### src/rtl/bridge_ctrl_pkg.sv
// Shared types and pattern constants for the bridge controller.
// Patterns are ordered {top, bot, plus, minus, pause_p, pause_n}.
package bridge_ctrl_pkg;

   typedef enum logic [2:0] {
      CMD_OFF   = 3'd0,
      CMD_PLUS  = 3'd1,
      CMD_MINUS = 3'd2,
      CMD_BAL_P = 3'd3,
      CMD_BAL_N = 3'd4,
      CMD_START = 3'd5,
      CMD_SHUT  = 3'd6,
      CMD_DIS   = 3'd7
   } cmd_t;

   typedef enum logic [3:0] {
      RX_IDLE, RX_START, RX_DIS0, RX_DIS1, RX_DIS2, RX_DIS3,
      RX_UPDATE, RX_ERROR, RX_CLR1, RX_CLR2
   } rx_state_t;

   typedef enum logic [1:0] {
      ST_IDLE, ST_WAIT_PRE, ST_WAIT_SET
   } start_state_t;

   typedef struct packed {
      logic [3:0] top;
      logic [3:0] bot;
      logic       plus;
      logic       minus;
      logic       pause_p;
      logic       pause_n;
   } pattern_t;

   localparam int PAT_W = $bits(pattern_t);

   localparam pattern_t PAT_OFF   = '{4'b0000, 4'b0000, 1'b0, 1'b0, 1'b0, 1'b0};
   localparam pattern_t PAT_PLUS  = '{4'b0001, 4'b0010, 1'b1, 1'b0, 1'b0, 1'b0};
   localparam pattern_t PAT_MINUS = '{4'b0010, 4'b0001, 1'b0, 1'b1, 1'b0, 1'b0};
   localparam pattern_t PAT_BAL_P = '{4'b0100, 4'b1000, 1'b0, 1'b0, 1'b1, 1'b0};
   localparam pattern_t PAT_BAL_N = '{4'b1000, 4'b0100, 1'b0, 1'b0, 1'b0, 1'b1};
   localparam pattern_t PAT_DIS3  = '{4'b0100, 4'b1000, 1'b1, 1'b0, 1'b0, 1'b0};

   function automatic pattern_t cmd_pattern(input cmd_t c);
      case (c)
         CMD_PLUS:  return PAT_PLUS;
         CMD_MINUS: return PAT_MINUS;
         CMD_BAL_P: return PAT_BAL_P;
         CMD_BAL_N: return PAT_BAL_N;
         default:   return PAT_OFF;
      endcase
   endfunction

endpackage

### src/rtl/bridge_deadtime.sv
// Dead-time holder: captures the pending pattern on load and counts the
// all-off interval down; ready is high once the interval has elapsed.
module bridge_deadtime
   import bridge_ctrl_pkg::*;
#(
   parameter int DEADTIME = 4
) (
   input  logic             clk,
   input  logic             rst,
   input  logic             load,
   input  logic [PAT_W-1:0] pat_in,
   output logic [PAT_W-1:0] pat_pend,
   output logic             ready
);

   localparam int DT_W = $clog2(DEADTIME) + 1;

   logic [DT_W-1:0] cnt_reg;

   always_ff @(posedge clk or posedge rst) begin
      if (rst) begin
         cnt_reg  <= '0;
         pat_pend <= '0;
      end else if (load) begin
         cnt_reg  <= DT_W'(DEADTIME);
         pat_pend <= pat_in;
      end else if (cnt_reg != '0) begin
         cnt_reg <= cnt_reg - DT_W'(1);
      end
   end

   assign ready = (cnt_reg == '0);

endmodule

### src/rtl/bridge_ctrl.sv
// H-bridge command decoder with start sequencing, dead-time and sticky errors.
// Optional pattern watchdog enabled by defining BRIDGE_CTRL_WATCHDOG_EN.
module bridge_ctrl
   import bridge_ctrl_pkg::*;
#(
   parameter int FREQ       = 50000000,
   parameter int N_ERR      = 8,
   parameter int DEADTIME   = 4,
   parameter int T_PRECHG_S = 15,
   parameter int T_SETTLE_S = 1,
   parameter int FRAME_TO   = 1000000
) (
   input  logic             clk,
   input  logic             rst,
   input  logic             bus_clk,
   input  logic [2:0]       bus,
   input  logic [N_ERR-1:0] err_i,
   output logic [3:0]       top,
   output logic [3:0]       bot,
   output logic             plus,
   output logic             minus,
   output logic             pause_p,
   output logic             pause_n,
   output logic             st,
   output logic             ch,
   output logic             fan,
   output logic             brk,
   output logic [N_ERR-1:0] err_flags,
   output logic             in_error,
   output logic             idle
);

   localparam int PRE_LOAD  = FREQ * T_PRECHG_S - 1;
   localparam int SET_LOAD  = FREQ * T_SETTLE_S - 1;
   localparam int START_MAX = (PRE_LOAD > SET_LOAD) ? PRE_LOAD : SET_LOAD;
   localparam int START_W   = $clog2(START_MAX) + 1;
   localparam int FRAME_W   = $clog2(FRAME_TO) + 1;

   logic                bus_clk_q;
   logic                strobe;
   cmd_t                sym;
   pattern_t            pat_reg;
   rx_state_t           rx_state;
   start_state_t        start_state;
   logic [START_W-1:0]  start_cnt;
   logic [FRAME_W-1:0]  frame_cnt;
   logic                st_reg, ch_reg, fan_reg, brk_reg, in_error_reg, idle_reg;
   logic [N_ERR-1:0]    flags_reg;
   logic                load_req;
   pattern_t            load_pat;
   logic [PAT_W-1:0]    dt_pend;
   logic                dt_ready;
   logic                wd_expire;

   assign strobe = bus_clk_q & ~bus_clk;
   assign sym    = cmd_t'(bus);

`ifdef BRIDGE_CTRL_WATCHDOG_EN
   localparam int WD_LOAD = FREQ / 10;
   localparam int WD_W    = $clog2(WD_LOAD) + 1;
   logic [WD_W-1:0] wd_cnt;

   always_ff @(posedge clk or posedge rst) begin
      if (rst)
         wd_cnt <= '0;
      else if (strobe)
         wd_cnt <= WD_W'(WD_LOAD);
      else if (wd_cnt != '0)
         wd_cnt <= wd_cnt - WD_W'(1);
   end

   assign wd_expire = (|{pat_reg.top, pat_reg.bot}) && !strobe && (wd_cnt == '0);
`else
   assign wd_expire = 1'b0;
`endif

   // Pattern loads are decided here so the dead-time block latches them in the same cycle.
   always_comb begin
      load_req = 1'b0;
      load_pat = PAT_OFF;
      if (strobe && (err_i == '0) && !wd_expire) begin
         if (rx_state == RX_IDLE && sym >= CMD_PLUS && sym <= CMD_BAL_N &&
             start_state == ST_IDLE && st_reg && !ch_reg) begin
            load_req = 1'b1;
            load_pat = cmd_pattern(sym);
         end else if (rx_state == RX_DIS3 && !st_reg && !ch_reg &&
                      (sym == CMD_PLUS || sym == CMD_BAL_P)) begin
            load_req = 1'b1;
            load_pat = (sym == CMD_PLUS) ? PAT_PLUS : PAT_DIS3;
         end
      end
   end

   bridge_deadtime #(.DEADTIME(DEADTIME)) u_deadtime (
      .clk      (clk),
      .rst      (rst),
      .load     (load_req),
      .pat_in   (load_pat),
      .pat_pend (dt_pend),
      .ready    (dt_ready)
   );

   always_ff @(posedge clk or posedge rst) begin
      if (rst) begin
         bus_clk_q    <= 1'b0;
         pat_reg      <= PAT_OFF;
         rx_state     <= RX_IDLE;
         start_state  <= ST_IDLE;
         start_cnt    <= '0;
         frame_cnt    <= '0;
         st_reg       <= 1'b0;
         ch_reg       <= 1'b0;
         fan_reg      <= 1'b0;
         brk_reg      <= 1'b0;
         flags_reg    <= '0;
         in_error_reg <= 1'b0;
         idle_reg     <= 1'b0;
      end else begin
         bus_clk_q    <= bus_clk;
         in_error_reg <= (rx_state == RX_ERROR);
         idle_reg     <= (rx_state == RX_IDLE);

         if (strobe)
            frame_cnt <= FRAME_W'(FRAME_TO);
         else if (frame_cnt != '0)
            frame_cnt <= frame_cnt - FRAME_W'(1);

         case (start_state)
            ST_WAIT_PRE:
               if (start_cnt == '0) begin
                  st_reg      <= 1'b1;
                  start_cnt   <= START_W'(SET_LOAD);
                  start_state <= ST_WAIT_SET;
               end else
                  start_cnt <= start_cnt - START_W'(1);
            ST_WAIT_SET:
               if (start_cnt == '0) begin
                  ch_reg      <= 1'b0;
                  start_state <= ST_IDLE;
               end else
                  start_cnt <= start_cnt - START_W'(1);
            default: ;
         endcase

         // Errors win over everything below, including the start sequencer above.
         if (err_i != '0) begin
            flags_reg   <= flags_reg | err_i;
            pat_reg     <= PAT_OFF;
            st_reg      <= 1'b0;
            ch_reg      <= 1'b0;
            fan_reg     <= 1'b1;
            brk_reg     <= 1'b1;
            start_state <= ST_IDLE;
            rx_state    <= RX_ERROR;
         end else if (wd_expire) begin
            pat_reg  <= PAT_OFF;
            rx_state <= RX_IDLE;
         end else begin
            case (rx_state)
               RX_IDLE:
                  if (strobe) begin
                     case (sym)
                        CMD_OFF:   pat_reg <= PAT_OFF;
                        CMD_START: rx_state <= RX_START;
                        CMD_DIS:   rx_state <= RX_DIS0;
                        CMD_SHUT: begin
                           pat_reg     <= PAT_OFF;
                           st_reg      <= 1'b0;
                           ch_reg      <= 1'b0;
                           fan_reg     <= 1'b0;
                           start_state <= ST_IDLE;
                        end
                        default:
                           if (load_req) begin
                              pat_reg  <= PAT_OFF;
                              rx_state <= RX_UPDATE;
                           end
                     endcase
                  end
               RX_START:
                  if (strobe) begin
                     if (sym == CMD_OFF) begin
                        pat_reg     <= PAT_OFF;
                        fan_reg     <= 1'b1;
                        st_reg      <= 1'b0;
                        ch_reg      <= 1'b1;
                        start_cnt   <= START_W'(PRE_LOAD);
                        start_state <= ST_WAIT_PRE;
                     end
                     rx_state <= RX_IDLE;
                  end else if (frame_cnt == '0)
                     rx_state <= RX_IDLE;
               RX_DIS0:
                  if (strobe) rx_state <= (sym == CMD_OFF) ? RX_DIS1 : RX_IDLE;
                  else if (frame_cnt == '0) rx_state <= RX_IDLE;
               RX_DIS1:
                  if (strobe) rx_state <= (sym == CMD_DIS) ? RX_DIS2 : RX_IDLE;
                  else if (frame_cnt == '0) rx_state <= RX_IDLE;
               RX_DIS2:
                  if (strobe) rx_state <= (sym == CMD_OFF) ? RX_DIS3 : RX_IDLE;
                  else if (frame_cnt == '0) rx_state <= RX_IDLE;
               RX_DIS3:
                  if (strobe) begin
                     if (load_req) begin
                        pat_reg  <= PAT_OFF;
                        rx_state <= RX_UPDATE;
                     end else
                        rx_state <= RX_IDLE;
                  end else if (frame_cnt == '0)
                     rx_state <= RX_IDLE;
               RX_UPDATE:
                  if (strobe && dt_ready) begin
                     pat_reg  <= pattern_t'(dt_pend);
                     rx_state <= RX_IDLE;
                  end
               RX_ERROR:
                  if (strobe && sym == CMD_SHUT) rx_state <= RX_CLR1;
               RX_CLR1:
                  if (strobe) rx_state <= (sym == CMD_SHUT) ? RX_CLR2 : RX_ERROR;
                  else if (frame_cnt == '0) rx_state <= RX_ERROR;
               RX_CLR2:
                  if (strobe) begin
                     if (sym == CMD_SHUT) begin
                        flags_reg <= '0;
                        brk_reg   <= 1'b0;
                        rx_state  <= RX_IDLE;
                     end else
                        rx_state <= RX_ERROR;
                  end else if (frame_cnt == '0)
                     rx_state <= RX_ERROR;
               default: rx_state <= RX_IDLE;
            endcase
         end
      end
   end

   assign top       = pat_reg.top;
   assign bot       = pat_reg.bot;
   assign plus      = pat_reg.plus;
   assign minus     = pat_reg.minus;
   assign pause_p   = pat_reg.pause_p;
   assign pause_n   = pat_reg.pause_n;
   assign st        = st_reg;
   assign ch        = ch_reg;
   assign fan       = fan_reg;
   assign brk       = brk_reg;
   assign err_flags = flags_reg;
   assign in_error  = in_error_reg;
   assign idle      = idle_reg;

endmodule

### config.mk
export PLATFORM = asap7
export DESIGN_NAME = bridge_ctrl
export DESIGN_NICKNAME = d
export VERILOG_FILES = /design/src/rtl/bridge_ctrl_pkg.sv /design/src/rtl/bridge_deadtime.sv /design/src/rtl/bridge_ctrl.sv
export SDC_FILE = /design/constraint.sdc
export NUM_CORES = 1
export LEC_CHECK = 0
export BUFFER_PORTS_ARGS = -buffer_cell BUFx2_ASAP7_75t_R
export CORE_MARGIN = 2.5
export CORE_UTILIZATION = 57
export CORNER = TC
export CTS_BUF_LIST = BUFx4_ASAP7_75t_R BUFx8_ASAP7_75t_R
export DETAILED_ROUTE_END_ITERATION = 16
export PLACE_DENSITY = 0.79
export SLEW_MARGIN = 15
export SYNTH_ARGS = -nofsm -noshare
export SYNTH_HDL_FRONTEND = slang
export SYNTH_SLANG_ARGS = --single-unit
### constraint.sdc
# times in ps, capacitances in fF
create_clock -name clk -period 890 [get_ports clk]
set_clock_uncertainty 20 [all_clocks]
set_input_delay 133.5 -clock clk [delete_from_list [all_inputs] [get_ports clk]]
set_output_delay 133.5 -clock clk [all_outputs]
set_load 5 [all_outputs]
# Word level (Yosys, flattened, before mapping)
# Index checks and enable logic that the tools add are counted.
# classes
n_addsub	3
order_cmp	2
eq_ne	28
n_mux	87
n_bitwise	3
reduce_logical	37
# op_table
op	n
31-bit 2-to-1 mux	6
12-bit 2-to-1 mux	9
12-bit case mux with 4 select lines	2
31-bit case mux with 2 select lines	1
4-bit 2-to-1 mux	15
21-bit 2-to-1 mux	2
4-bit case mux with 10 select lines	1
8-bit 2-to-1 mux	4
31-bit zero test	1
31-bit by 1-bit subtractor with 31-bit output, second input constant	1
1-bit 2-to-1 mux	24
12-bit case mux with 2 select lines	1
11-bit 2-to-1 mux	2
21-bit zero test	1
21-bit nonzero test	1
21-bit by 1-bit subtractor with 21-bit output, second input constant	1
3-bit 2-to-1 mux	6
4-bit by 3-bit == test with 1-bit output, second input constant	4
2-bit 2-to-1 mux	8
3-bit == test, second input constant	4
3-bit by 2-bit inequality test with 1-bit output, second input constant	4
4-bit case mux with 3 select lines	1
1-bit logical AND	11
5-bit AND reduction	2
31 further kinds	48
# word_totals
regBits	100
wordCells	180

# Longest topological paths before layout
# Gate-level depths: netlist of run 1.
# depth
word_depth	13
depth_mapped	9

# By module
# From an unflattened synthesis of run 1, not the netlist that was laid out.
# unflattened
cells_unflattened	550
hier_area_um2	80.744
# by_module_without_submodules
mod	instances	cells_each	area_per_inst_um2
bridge_ctrl	1	485	70.990
bridge_deadtime	1	65	9.754

# Worst setup path before layout of run 1
# OpenSTA, ideal clock, no wires.
# synth_path
path_kind	input -> register
startpoint	input bus[0]
endpoint	register pat_reg (netlist bit bot[0])
setup_time_ps	26.9
arrival_time_ps	380.5
required_ps	843.1
path_slack_ps	462.6
stages	8
path_buffers	2
path_cell_list	BUFx3 > OR5x1 > AND3x1 > OR5x1 > OR3x2 > BUFx12f > OR2x6 > OAI21x1
# synth_via
elab_chain_cells	13
elab_cells_between_ends	29
cone_classes	order compare (2); eq/ne (7); mux (9); reduce/logical (11)
# synth_rtl
item	line_no	text
start: declaration	bridge_ctrl.sv:16	input logic [2:0] bus,
3-bit by 1-bit greater-or-equal comparator with 1-bit output	bridge_ctrl.sv:82	if (rx_state == RX_IDLE && sym >= CMD_PLUS && sym <= CMD_BAL_N &&
1-bit logical AND (3 in a row)	bridge_ctrl.sv:82	
1-bit logical AND (2 in a row)	bridge_ctrl.sv:83	start_state == ST_IDLE && st_reg && !ch_reg) begin
1-bit 2-to-1 mux	bridge_ctrl.sv:82	
1-bit 2-to-1 mux	bridge_ctrl.sv:81	if (strobe && (err_i == '0) && !wd_expire) begin
12-bit 2-to-1 mux	--	
12-bit case mux with 2 select lines	bridge_ctrl.sv:162	case (sym)
12-bit 2-to-1 mux	bridge_ctrl.sv:161	if (strobe) begin
12-bit case mux with 4 select lines	bridge_ctrl.sv:159	case (rx_state)
12-bit 2-to-1 mux	bridge_ctrl.sv:146	if (err_i != '0) begin
end signal: assignment	bridge_ctrl.sv:213	pat_reg <= pattern_t'(dt_pend);
end: declaration	bridge_ctrl.sv:42	pattern_t pat_reg;
# Parallel ways exist; a longest one is shown, timed or not. The select of a mux whose other input is x is not followed.
# A chain may end at the register's enable or synchronous reset.

# Worst setup path after layout of run 1
# layout_path
startpoint	register rx_state[0]
endpoint	register pat_reg (netlist bit bot[2])
# layout_via
elab_chain_cells	13
elab_cells_between_ends	29
cone_classes	eq/ne (9); mux (9); reduce/logical (11)
# layout_rtl
item	line_no	text
start: declaration	bridge_ctrl.sv:43	rx_state_t rx_state;
start signal: assignment	bridge_ctrl.sv:194	if (strobe) rx_state <= (sym == CMD_OFF) ? RX_DIS1 : RX_IDLE;
start signal: assignment	bridge_ctrl.sv:197	if (strobe) rx_state <= (sym == CMD_DIS) ? RX_DIS2 : RX_IDLE;
start signal: assignment	bridge_ctrl.sv:200	if (strobe) rx_state <= (sym == CMD_OFF) ? RX_DIS3 : RX_IDLE;
4-bit zero test	bridge_ctrl.sv:82, bridge_ctrl.sv:159	
1-bit logical AND (3 in a row)	bridge_ctrl.sv:82	
1-bit logical AND (2 in a row)	bridge_ctrl.sv:83	
1-bit 2-to-1 mux	bridge_ctrl.sv:82	
1-bit 2-to-1 mux	bridge_ctrl.sv:81	
12-bit 2-to-1 mux	--	
12-bit case mux with 2 select lines	--	
12-bit 2-to-1 mux	--	
12-bit case mux with 4 select lines	bridge_ctrl.sv:159	
12-bit 2-to-1 mux	bridge_ctrl.sv:146	
# Parallel ways exist; a longest one is shown, timed or not. The select of a mux whose other input is x is not followed.

==> results of run 1 <==
==> final cells by class <==
class | count | area [um2] | area share, %
Timing Repair Buffer | 40 | 2.93 | 3.44
Clock inverter | 6 | 0.452 | 0.530
Clock buffer | 10 | 1.02 | 1.20
Tie cell | 94 | 4.11 | 4.82
Multi-Input combinational cell | 337 | 36.3 | 42.6
Tap cell | 84 | 2.45 | 2.87
Sequential cell | 94 | 35.6 | 41.8
Inverter | 52 | 2.30 | 2.70
==> layer usage <==
metal | vias up | track usage [%] | part of all wire, %
M7 | - | 0 | 0
M3 | 306 | 12.7 | 52
M5 | 0 | 2.13 | 3.2
M2 | 2907 | 13.7 | 36
M6 | 0 | 0 | 0
M4 | 44 | 1.22 | 8.1
M1 | 1913 | - | -
==> cells in the final DEF, fill, tap and decap left out, drive strengths merged <==
master	instances
AND2	31
BUF	50
OR4	7
NAND2	27
OA211	8
XOR2	13
AOI221	2
XNOR2	19
AOI21	13
OAI22	10
AO31	1
INV	58
DFFASRHQN	94
NOR2	20
AND5	9
AND3	37
AOI22	1
OR2	13
AO32	4
AO22	1
TIEHI	94
AO21	12
NOR3	1
OAI21	13
OA21	34
NAND3	4
AND4	29
AOI211	4
OR5	4
OR3	18
AO221	2
==> critical path, cell delays in order (launching register included) <==
cell and delay (ps):
DFFASRHQNx1 121, AND4x1 75, AND5x1 72, OR3x1 25, AO21x1 65, OAI22x1 24
==> worst max-delay path by stage <==
stage,startpoint,endpoint,slack [ps],depth (start not counted)
after floorplan,bus[0],bot[0],463,8
after global placement,bus_clk,bot[0],423,7
after detailed placement,bus_clk,top[1],419,7
after CTS,rx_state[0],bot[2],477,5
after global routing,rx_state[0],bot[2],460,5
final,rx_state[0],bot[2],473,5
==> cell families after synthesis <==
logic type,share of synthesized area [%]
AO/OA/AOI/OAI,16.1
XOR/XNOR,6.72
buffers and inverters,5.71
flip-flops,46.7
other,0.0573
AND/OR/NAND/NOR,24.7
==> stage by stage <==
step / std cells / utilization [%]
after floorplan: 600 / -
after global placement: 701 / 64.2
after detailed placement: 701 / 64.2
after CTS: 717 / 65.3
after global routing: 717 / 65.3
final: 717 / 65.3
==> power groups by stage <==
| stage | sequential, mW | combinational, mW | clock, mW |
|---|---|---|---|
| after global routing | 0.102 | 0.0348 | 0.0700 |
| after global placement | 0.104 | 0.0321 | 0 |
| after CTS | 0.102 | 0.0329 | 0.0661 |
| after detailed placement | 0.105 | 0.0328 | 0 |
| after floorplan | 0.104 | 0.0296 | 0 |
| final | 0.102 | 0.0330 | 0.0654 |
==> results.md, run 1 <==
- Final Max Slew Viols: 0
- Largest net degree at the start of global routing: 79
- M3 wire length: 723 um
- Clk buf depth: 2
- Largest reg by FF count: start_cnt
- Antenna cells: 0
- Critical path class: reg -> reg
- Total CTS buffers: 9
- Fill cell instance count of the final layout: ~660
- Worst EP arrival: 456 ps
- Via-to-Cell Ratio: 7.21
- Root Driver: BUFx4
- Post-CTS Setup Bufs: 0
- Initial Util: 58.5%
- Power Total: 0.200 mW
- Post-CTS sizing: 0
- Ranking of synthesized cells by area: DFFASRHQNx1, OA21x2, AND3x1
- WL per Instance: between 1.5 and 2 um
- Placed wire-length estimate: approximately 1000 um
- Fin. Hold Viols: 0
- Comb pwr share: 16.5%
- IO Pins: 40
- Top_reg_cell synth: DFFASRHQNx1
- Cells after synthesis: approximately 500
- Row cnt: 42
- Sw frac: 33.4%
- Commonest cells in the netlist: DFFASRHQNx1, INVx1, AND3x1
- Seq/Total Area, Yosys: 46.7%
- Worst hold path endpoint: bot[0]
- Congestion Overflow GR: 0
- Power per cell area: 2350 mW/mm2
- First-pass GRT wire length: 2280 um
- Yosys warning total: 1
- Max FO, Critical Path: 17
- RSZ-0062 raised after global routing: false
- Final setup fails: 0
- CTS tree: built
- H-tree depth: 3
- Outcome: finished clean
- Post-route DRC: 0
- Worst Setup End Kind: flip-flop
- Share of cells above drive strength 1: 28.0%
- Routability cong.: between 0.5 and 0.6
- DIE WIDTH: 16.6 um
- Finished Cell Area: ~85 um2
- Reg2reg setup slack: 473 ps
- Switch Pwr: approximately 0.067 mW
- Synth cell types: 36
- Fin crit share: 46.8%
- CTS sink count: 94
- Routed Antenna Nets: 0
- Vias in the first global route: 4684
- Max reg flops: 31
- Slew headroom: 27.5%
- Nets: 642
- Final wirelength: 1380 um
- GRT Util Overall: under 10%
- Seq pwr share: approximately half
- FF-to-FF End: bot[2]
- Crit Reg-Reg Startpoint: rx_state[0]
- I/O Buffers: 39
- Worst-Skew Late Latency: 67 ps
- Die area: 275 um2
- Count leader, synth: DFFASRHQNx1
- Fin worst setup slack: between 400 and 500 ps
- Hold Slack: 35.3 ps
- VDD IR-drop max: 0.000929 V
- Placed standard-cell area: 83.7 um2
- Synth Area per Inst: 0.151 um2
- Die H: approximately 17 um
- Ys async rst share: 100%
- Initial DRT Pass Iterations: 4
- Synth top area share: between 40 and 50%
- Setup TNS: 0 ps
- HP Start: bot[0]
- Crit path time final: between 400 and 500 ps
- WL M4: about 110 um
- Cell depth of the worst hold path: 1
- R2R depth: 5
- Worst Tran Pin Value: approximately 230 ps
- Mapped Area: 76.4 um2
- Internal: 0.133 mW
- DR vias: around 5200
- Maxcap violations: 0
- M2 wire length: around 500 um
- Pre-CTS setup slack: 419 ps
- CP startpoint kind: flip-flop
- Clock network power share: 32.7%
- Yosys reg bits: 94
- Reg clk slew, reported paths: around 28 ps
- Total core area: 130 um2
- Post-CTS Hold Buffers: 0
- Worst Path Required: 929 ps
- Leakage: 66.2 nW
- Iteration-0 DRC Markers: 212
- Area leader, netlist: DFFASRHQNx1
- Max Clock Freq: 2.40 GHz
- Area delta synth->final: 11.6%
- Hold Crit Class: reg -> reg
Power figures use the tool's default switching activity.
==> run 2: changes to the inputs <==
--- a/config.mk
+++ b/config.mk
@@ -5,13 +5,14 @@
 export SDC_FILE = /design/constraint.sdc
 export NUM_CORES = 1
 export LEC_CHECK = 0
+export ABC_AREA = 1
 export BUFFER_PORTS_ARGS = -buffer_cell BUFx2_ASAP7_75t_R
 export CORE_MARGIN = 2.5
 export CORE_UTILIZATION = 57
 export CORNER = TC
 export CTS_BUF_LIST = BUFx4_ASAP7_75t_R BUFx8_ASAP7_75t_R
 export DETAILED_ROUTE_END_ITERATION = 16
-export PLACE_DENSITY = 0.79
+export PLACE_DENSITY = 0.81
 export SLEW_MARGIN = 15
 export SYNTH_ARGS = -nofsm -noshare
 export SYNTH_HDL_FRONTEND = slang
==> constraint.sdc (replaced) <==
# times in ps, capacitances in fF
create_clock -name clk -period 340 [get_ports clk]
set_clock_uncertainty 20 [all_clocks]
set_input_delay 51 -clock clk [delete_from_list [all_inputs] [get_ports clk]]
set_output_delay 51 -clock clk [all_outputs]
set_load 5 [all_outputs]
==> run 2 against run 1 <==
Net effect:
- clock power grew to 2.8 times the previous value
- highest routed layer unchanged
- combinational power grew to 3.0 times the previous value
- total power grew to 2.8 times the previous value
- final cell count grew 37%
- setup slack lost 470 ps
- utilization grew 5.6 points
- largest cell class unchanged
==> results.md, run 2 <==
- I/O Buffers: 39
- Fin crit share: 98.6%
- Yosys reg bits: 94
- Placed wire-length estimate: 1360 um
- WL M4: between 150 and 200 um
- Yosys warning total: 1
- M3 wire length: 897 um
- Hold Crit Class: in -> reg
- DIE WIDTH: ~17 um
- Post-route DRC: 0
- Worst-Skew Late Latency: 68 ps
- Fin. Hold Viols: 0
- Max Clock Freq: between 2 and 3 GHz
- Iteration-0 DRC Markers: about 110
- Synth top area share: approximately two fifths
- Reg2reg setup slack: 5 ps
- Seq pwr share: 49.2%
- Power per cell area: 5230 mW/mm2
- Vias in the first global route: between 6000 and 7000
- Via-to-Cell Ratio: 6.57
- M2 wire length: 620 um
- Clock network power share: 33.2%
- Count leader, synth: NAND2x1
- Area delta synth->final: 20.9%
- Seq/Total Area, Yosys: 40.3%
- Post-Layout Cell Count: 983
- RSZ-0062 raised after global routing: true
- Maxcap violations: 0
- Slew headroom: 63.8%
- CP startpoint: rx_state[2]
- DR vias: 6459
- Internal: 0.372 mW
- Synth Area per Inst: 0.133 um2
- WL per Instance: 1.78 um
- Max reg flops: 31
- Ranking of synthesized cells by area: DFFASRHQNx1, NAND2x1, NOR2x1
- Ys async rst share: between 90% and 100%
- Total core area: 151 um2
- Top_reg_cell synth: DFFASRHQNx1
- Commonest cells after routing, fill and taps aside: NAND2x1, INVx1, DFFASRHQNx1, TIEHIx1, NOR2x1
- Worst Tran Pin Value: 116 ps
- Antenna cells: 0
- IO Pins: 40
- Crit path to: u_deadtime.pat_pend[8]
- Max FO, Critical Path: 6
- Root Driver: BUFx4
- Comb pwr share: 17.6%
- Row cnt: between 40 and 50
- Initial DRT Pass Iterations: 4
- Critical path class: reg -> reg
- H-tree depth: 3
- Share of cells above drive strength 1: approximately 27%
- Cells after synthesis: roughly 670
- Power Total: 0.559 mW
- First-pass GRT wire length: 2840 um
- Worst Setup End Kind: flip-flop
- FF-to-FF End: u_deadtime.pat_pend[8]
- Initial Util: 58.6%
- CTS sink count: 94
- Nets: 902
- Die H: 17.5 um
- Total CTS buffers: 9
- Switch Pwr: 0.187 mW
- Placed standard-cell area: 100 um2
- Area leader, netlist: DFFASRHQNx1
- Crit path time final: 335 ps
- Leakage: 93.3 nW
- Final setup fails: 0
- Most common cell after layout, fill and taps aside: NAND2x1
- Reg clk slew, reported paths: ~29 ps
- Crit Reg-Reg Startpoint: rx_state[2]
- GRT Util Overall: 7.04%
- Mapped Area: about 88 um2
- Setup TNS: 0 ps
- R2R depth: 9
- Worst Path Required: 371 ps
- Routed Antenna Nets: 0
- DP Cell Count: 916
- CTS tree: built
- Die area: 305 um2
- VDD IR-drop max: 0.00246 V
- Largest net degree at the start of global routing: 39
- Final Max Slew Viols: 0
- Finished Cell Area: 107 um2
- Clk buf depth: 2
- Worst EP arrival: roughly 370 ps
- Commonest cells in the netlist: NAND2x1, INVx1, DFFASRHQNx1
- Congestion Overflow GR: 0
- Synth cell types: 36
- Outcome: finished clean
- Sw frac: 33.4%
- Largest reg by FF count: start_cnt
- CP startpoint kind: flip-flop
- Final wirelength: between 1500 and 2000 um
- Routability cong.: 0.584
-- run 2: cell types whose count changed after synthesis, sizes merged, moves of 16 or more --
cell / before / now
XNOR2: 19 / 3
NOR2: 20 / 92
INV: 52 / 105
OAI21: 13 / 48
AND3: 37 / 19
NAND2: 27 / 111
AND4: 29 / 7
AOI21: 13 / 37
-- run 2: layer usage --
metal,up-vias,track usage [%],share of wire (%)
M7,-,0,0
M1,2468,-,-
M6,0,0,0
M5,0,1.96,2.5
M2,3552,15.5,35
M3,393,14.5,51
M4,46,2.07,11
-- run 2: metrics by stage --
stage | utilization, % | hold WS (ps) | setup WS, ps
after floorplan | - | 20.6 | 0.334
after global placement | 66.5 | 38.3 | -0.821
after detailed placement | 66.5 | 38.8 | -9.88
after CTS | 69.4 | 0.0212 | 0.957
after global routing | 70.9 | 0.614 | -6.00
final | 70.9 | 5.14 | 4.71
-- run 2: worst min-delay path by stage --
| stage | slack (ps) | to | start | cells past startpoint |
|---|---|---|---|---|
| floorplan | 21 | bus_clk_q | bus_clk | 0 |
| global placement | 38 | bus_clk_q | bus_clk | 1 |
| detailed placement | 39 | bus_clk_q | bus_clk | 1 |
| CTS | 0.02 | err_flags[2] | err_i[2] | 3 |
| global route | 0.6 | err_flags[4] | err_i[4] | 3 |
| finish | 5 | err_flags[4] | err_i[4] | 3 |
-- run 2: power by group through the flow --
stage          Combinational (mW)  Clock [mW]  Sequential, mW
4_1_cts                    0.0975       0.188           0.275
2_1_floorplan              0.0785           0           0.283
3_5_place_dp               0.0931           0           0.284
3_3_place_gp               0.0912           0           0.283
6_report                   0.0987       0.185           0.275
5_1_grt                     0.104       0.199           0.276
-- run 2: final cells by class --
type                       count  area [um2]
clock buffer                  10        1.09
tie                           94        4.11
fill                         769        43.9
multi-input combinational    456        47.1
tap                           90        2.62
inverter                     105        4.78
timing repair buffer         128        10.7
clock inverter                 6       0.933
sequential                    94        35.6
-- run 2: critical path, cell delays in order, from the launching register on --
cell and delay (ps):
DFFASRHQNx1 78, BUFx3 30, NOR2x2 14, NAND2x2 13
NOR2x2 21, NAND2x2 17, AOI21x1 45, BUFx3 34
AND3x1 27, AO21x1 18
-- run 2: cells by family (layout without fill, tap and decap cells) --
group | Yosys count | after routing | share of synthesized area (%)
XOR/XNOR | 7 | 7 | 1.27
AO/OA/AOI/OAI | 143 | 143 | 17.9
buffers and inverters | 116 | 249 | 6.71
other | 1 | 94 | 0.0494
AND/OR/NAND/NOR | 305 | 306 | 33.8
flip-flops | 94 | 94 | 40.3
-- run 2: what timing repair did --
item	in CTS	in global routing
setup endpoints to repair	18	31
setup buffers	9	21
gates resized for setup	0	6
cloned	0	1
endpoints found under the hold margin	44	1
hold buffers	19	1
pin swaps	4	12
==> run 3: changes to the inputs <==
--- a/config.mk
+++ b/config.mk
@@ -5,14 +5,14 @@
 export SDC_FILE = /design/constraint.sdc
 export NUM_CORES = 1
 export LEC_CHECK = 0
-export ABC_AREA = 1
 export BUFFER_PORTS_ARGS = -buffer_cell BUFx2_ASAP7_75t_R
 export CORE_MARGIN = 2.5
-export CORE_UTILIZATION = 57
+export CORE_UTILIZATION = 56
 export CORNER = TC
 export CTS_BUF_LIST = BUFx4_ASAP7_75t_R BUFx8_ASAP7_75t_R
 export DETAILED_ROUTE_END_ITERATION = 16
 export PLACE_DENSITY = 0.81
+export SETUP_SLACK_MARGIN = 10.0
 export SLEW_MARGIN = 15
 export SYNTH_ARGS = -nofsm -noshare
 export SYNTH_HDL_FRONTEND = slang
==> run 3 against run 2 <==
Net effect:
- total power decreased by 3.3%
- routed wire length decreased by 14%
- sequential power is 5% lower
- setup slack improved by 7.9 ps
- global-route usage decreased by 0.45 points
- fmax increased by 2.4%
- non-clock buffer count down 6
- combinational power increased by 7%
- critical path depth is 3 lower
==> results.md, run 3 (same netlist as run 1, synthesis figures left out) <==
- CTS tree: built
- Total CTS buffers: 9
- M2 wire length: 515 um
- Initial Util: 58.0%
- Max Clock Freq: 3.05 GHz
- Routed Antenna Nets: 0
- Maxcap violations: 0
- Area delta synth->final: 22.5%
- GRT Util Overall: 6.59%
- CTS sink count: 94
- Antenna cells: 0
- Crit path time final: approximately 330 ps
- Row cnt: 42
- Slowest CP cell: DFFASRHQNx1
- First-pass GRT wire length: 2460 um
- Slew headroom: 56.6%
- Fin crit share: 96.3%
- Fill cell instance count of the final layout: 640
- Worst Tran Pin Value: 139 ps
- Final setup fails: 0
- Reg clk slew, reported paths: 28 ps
- Clk buf depth: 2
- Largest reg by FF count: start_cnt
- Final Max Slew Viols: 0
- Crit path largest cell delay: 67 ps
- Worst Path Required: 383 ps
- Leakage: 81.6 nW
- CP Cell Sequence: AND4x1 > AND4x2 > AND3x4 > AND4x1 > XNOR2x2 > OR2x2
- Total core area: 132 um2
- Share of cells above drive strength 1: 37.5%
- GR Util M3: roughly 14%
- M4 usage: 1.26%
- WL M4: 113 um
- Worst EP arrival: roughly 370 ps
- Reg2reg setup slack: approximately 13 ps
- Initial DRT Pass Iterations: 4
- Critical path class: reg -> reg
- Placed wire-length estimate: 1130 um
- Commonest cells after routing, fill and taps aside: DFFASRHQNx1, TIEHIx1, BUFx2, BUFx3, INVx1
- Congestion Overflow GR: 0
- IO Pins: 40
- M3 wire length: 816 um
- I/O Buffers: 39
- Final core utilization: between 70% and 80%
- Worst-Skew Late Latency: 67 ps
- FF-to-FF End: start_cnt[20]
- Routing usage on M2: 13.9%
- Setup TNS: 0 ps
- Hold Crit Class: in -> async
- VDD IR-drop max: 0.00291 V
- Vias in the first global route: 5161
- Crit Reg-Reg Startpoint: start_cnt[15]
- Post-route DRC: 0
- Die H: 16.7 um
- Final wirelength: 1500 um
- Iteration-0 DRC Markers: 121
- Root Driver: BUFx4
- Fin. Hold Viols: 0
- CP startpoint kind: flip-flop
- Max FO, Critical Path: 7
- Most Used Layer, Global Route: M3
- Most used cell, CP: AND4x1
- Largest net degree at the start of global routing: 46
- Routability cong.: roughly 0.57
- Die area: 278 um2
- Nets: 724
- Worst Setup End Kind: flip-flop
- DR vias: approximately 5500
- WL per Instance: 1.87 um
- Outcome: finished clean
- RSZ-0062 raised after global routing: true
- R2R depth: 6
- DIE WIDTH: 16.7 um
- Power per cell area: between 5000 and 6000 mW/mm2
- Max reg flops: 31
- H-tree depth: 3
- Via-to-Cell Ratio: 6.87
-- run 3: cell count changes in the layout (fill, tap and decap cells not counted), moves of 11 or more --
cell / before / now
XNOR2x2: 3 / 19
AND4x1: 7 / 27
NAND2x1: 101 / 27
OA21x2: 23 / 34
NOR2x2: 11 / 0
NAND2x2: 11 / 0
NOR2x1: 81 / 20
OAI21x1: 48 / 13
AND3x1: 19 / 36
AOI21x1: 37 / 13
INVx1: 96 / 50
AO21x1: 26 / 12
-- run 3: area by class of cell --
class	count	area, um2	area share [%]
multi-input combinational	337	37.3	39.9
sequential	94	35.6	38.1
timing repair buffer	122	10.2	10.9
tie	94	4.11	4.40
tap	84	2.45	2.62
inverter	52	2.32	2.48
clock buffer	9	0.919	0.982
clock inverter	7	0.598	0.639
-- run 3: worst max-delay path by stage --
stage	slack [ps]	start	end
finish	13	start_cnt[15]	start_cnt[20]
detailed placement	9	bus[0]	bot[2]
global placement	11	bus[0]	pause_p
floorplan	2	bus[0]	bot[0]
CTS	10	start_cnt[11]	start_cnt[20]
global route	5	start_cnt[15]	start_cnt[20]
-- run 3: through the flow --
stage	setup WS (ps)	power, mW	hold slack [ps]	area [um2]	std cells
global route	5.12	0.560	1.19	93.5	799
CTS	9.78	0.543	0.0125	92.6	794
global placement	10.7	0.369	36.9	89.6	759
finish	12.6	0.541	4.80	93.5	799
detailed placement	9.31	0.371	37.7	89.6	759
floorplan	1.55	0.350	20.6	81.2	600
-- run 3: layer usage --
| layer | share of wire (%) | vias up |
|---|---|---|
| M7 | 0 | - |
| M6 | 0 | 0 |
| M5 | 3.5 | 0 |
| M4 | 7.5 | 40 |
| M3 | 54 | 320 |
| M2 | 34 | 3052 |
| M1 | - | 2076 |
-- run 3: report_power, final --
group	switching (mW)	leakage (nW)	internal (mW)	total [mW]
sequential	0.0143	15.7	0.248	0.262
clock	0.116	1.76	0.0576	0.173
combinational	0.0529	64.1	0.0529	0.106
-- run 3: what timing repair did --
action                                 in CTS  in global routing
gates resized for setup                     1                  6
setup buffers                               2                  2
hold buffers                               17                  3
endpoints found under the hold margin      52                  3
setup endpoints to repair                   4                 24
-- run 3: worst max-delay path, delay by kind of cell (launching register included) --
kind	cells	cell delay, ps
flops	1	67
simple gates	5	198
xor+xnor	1	38
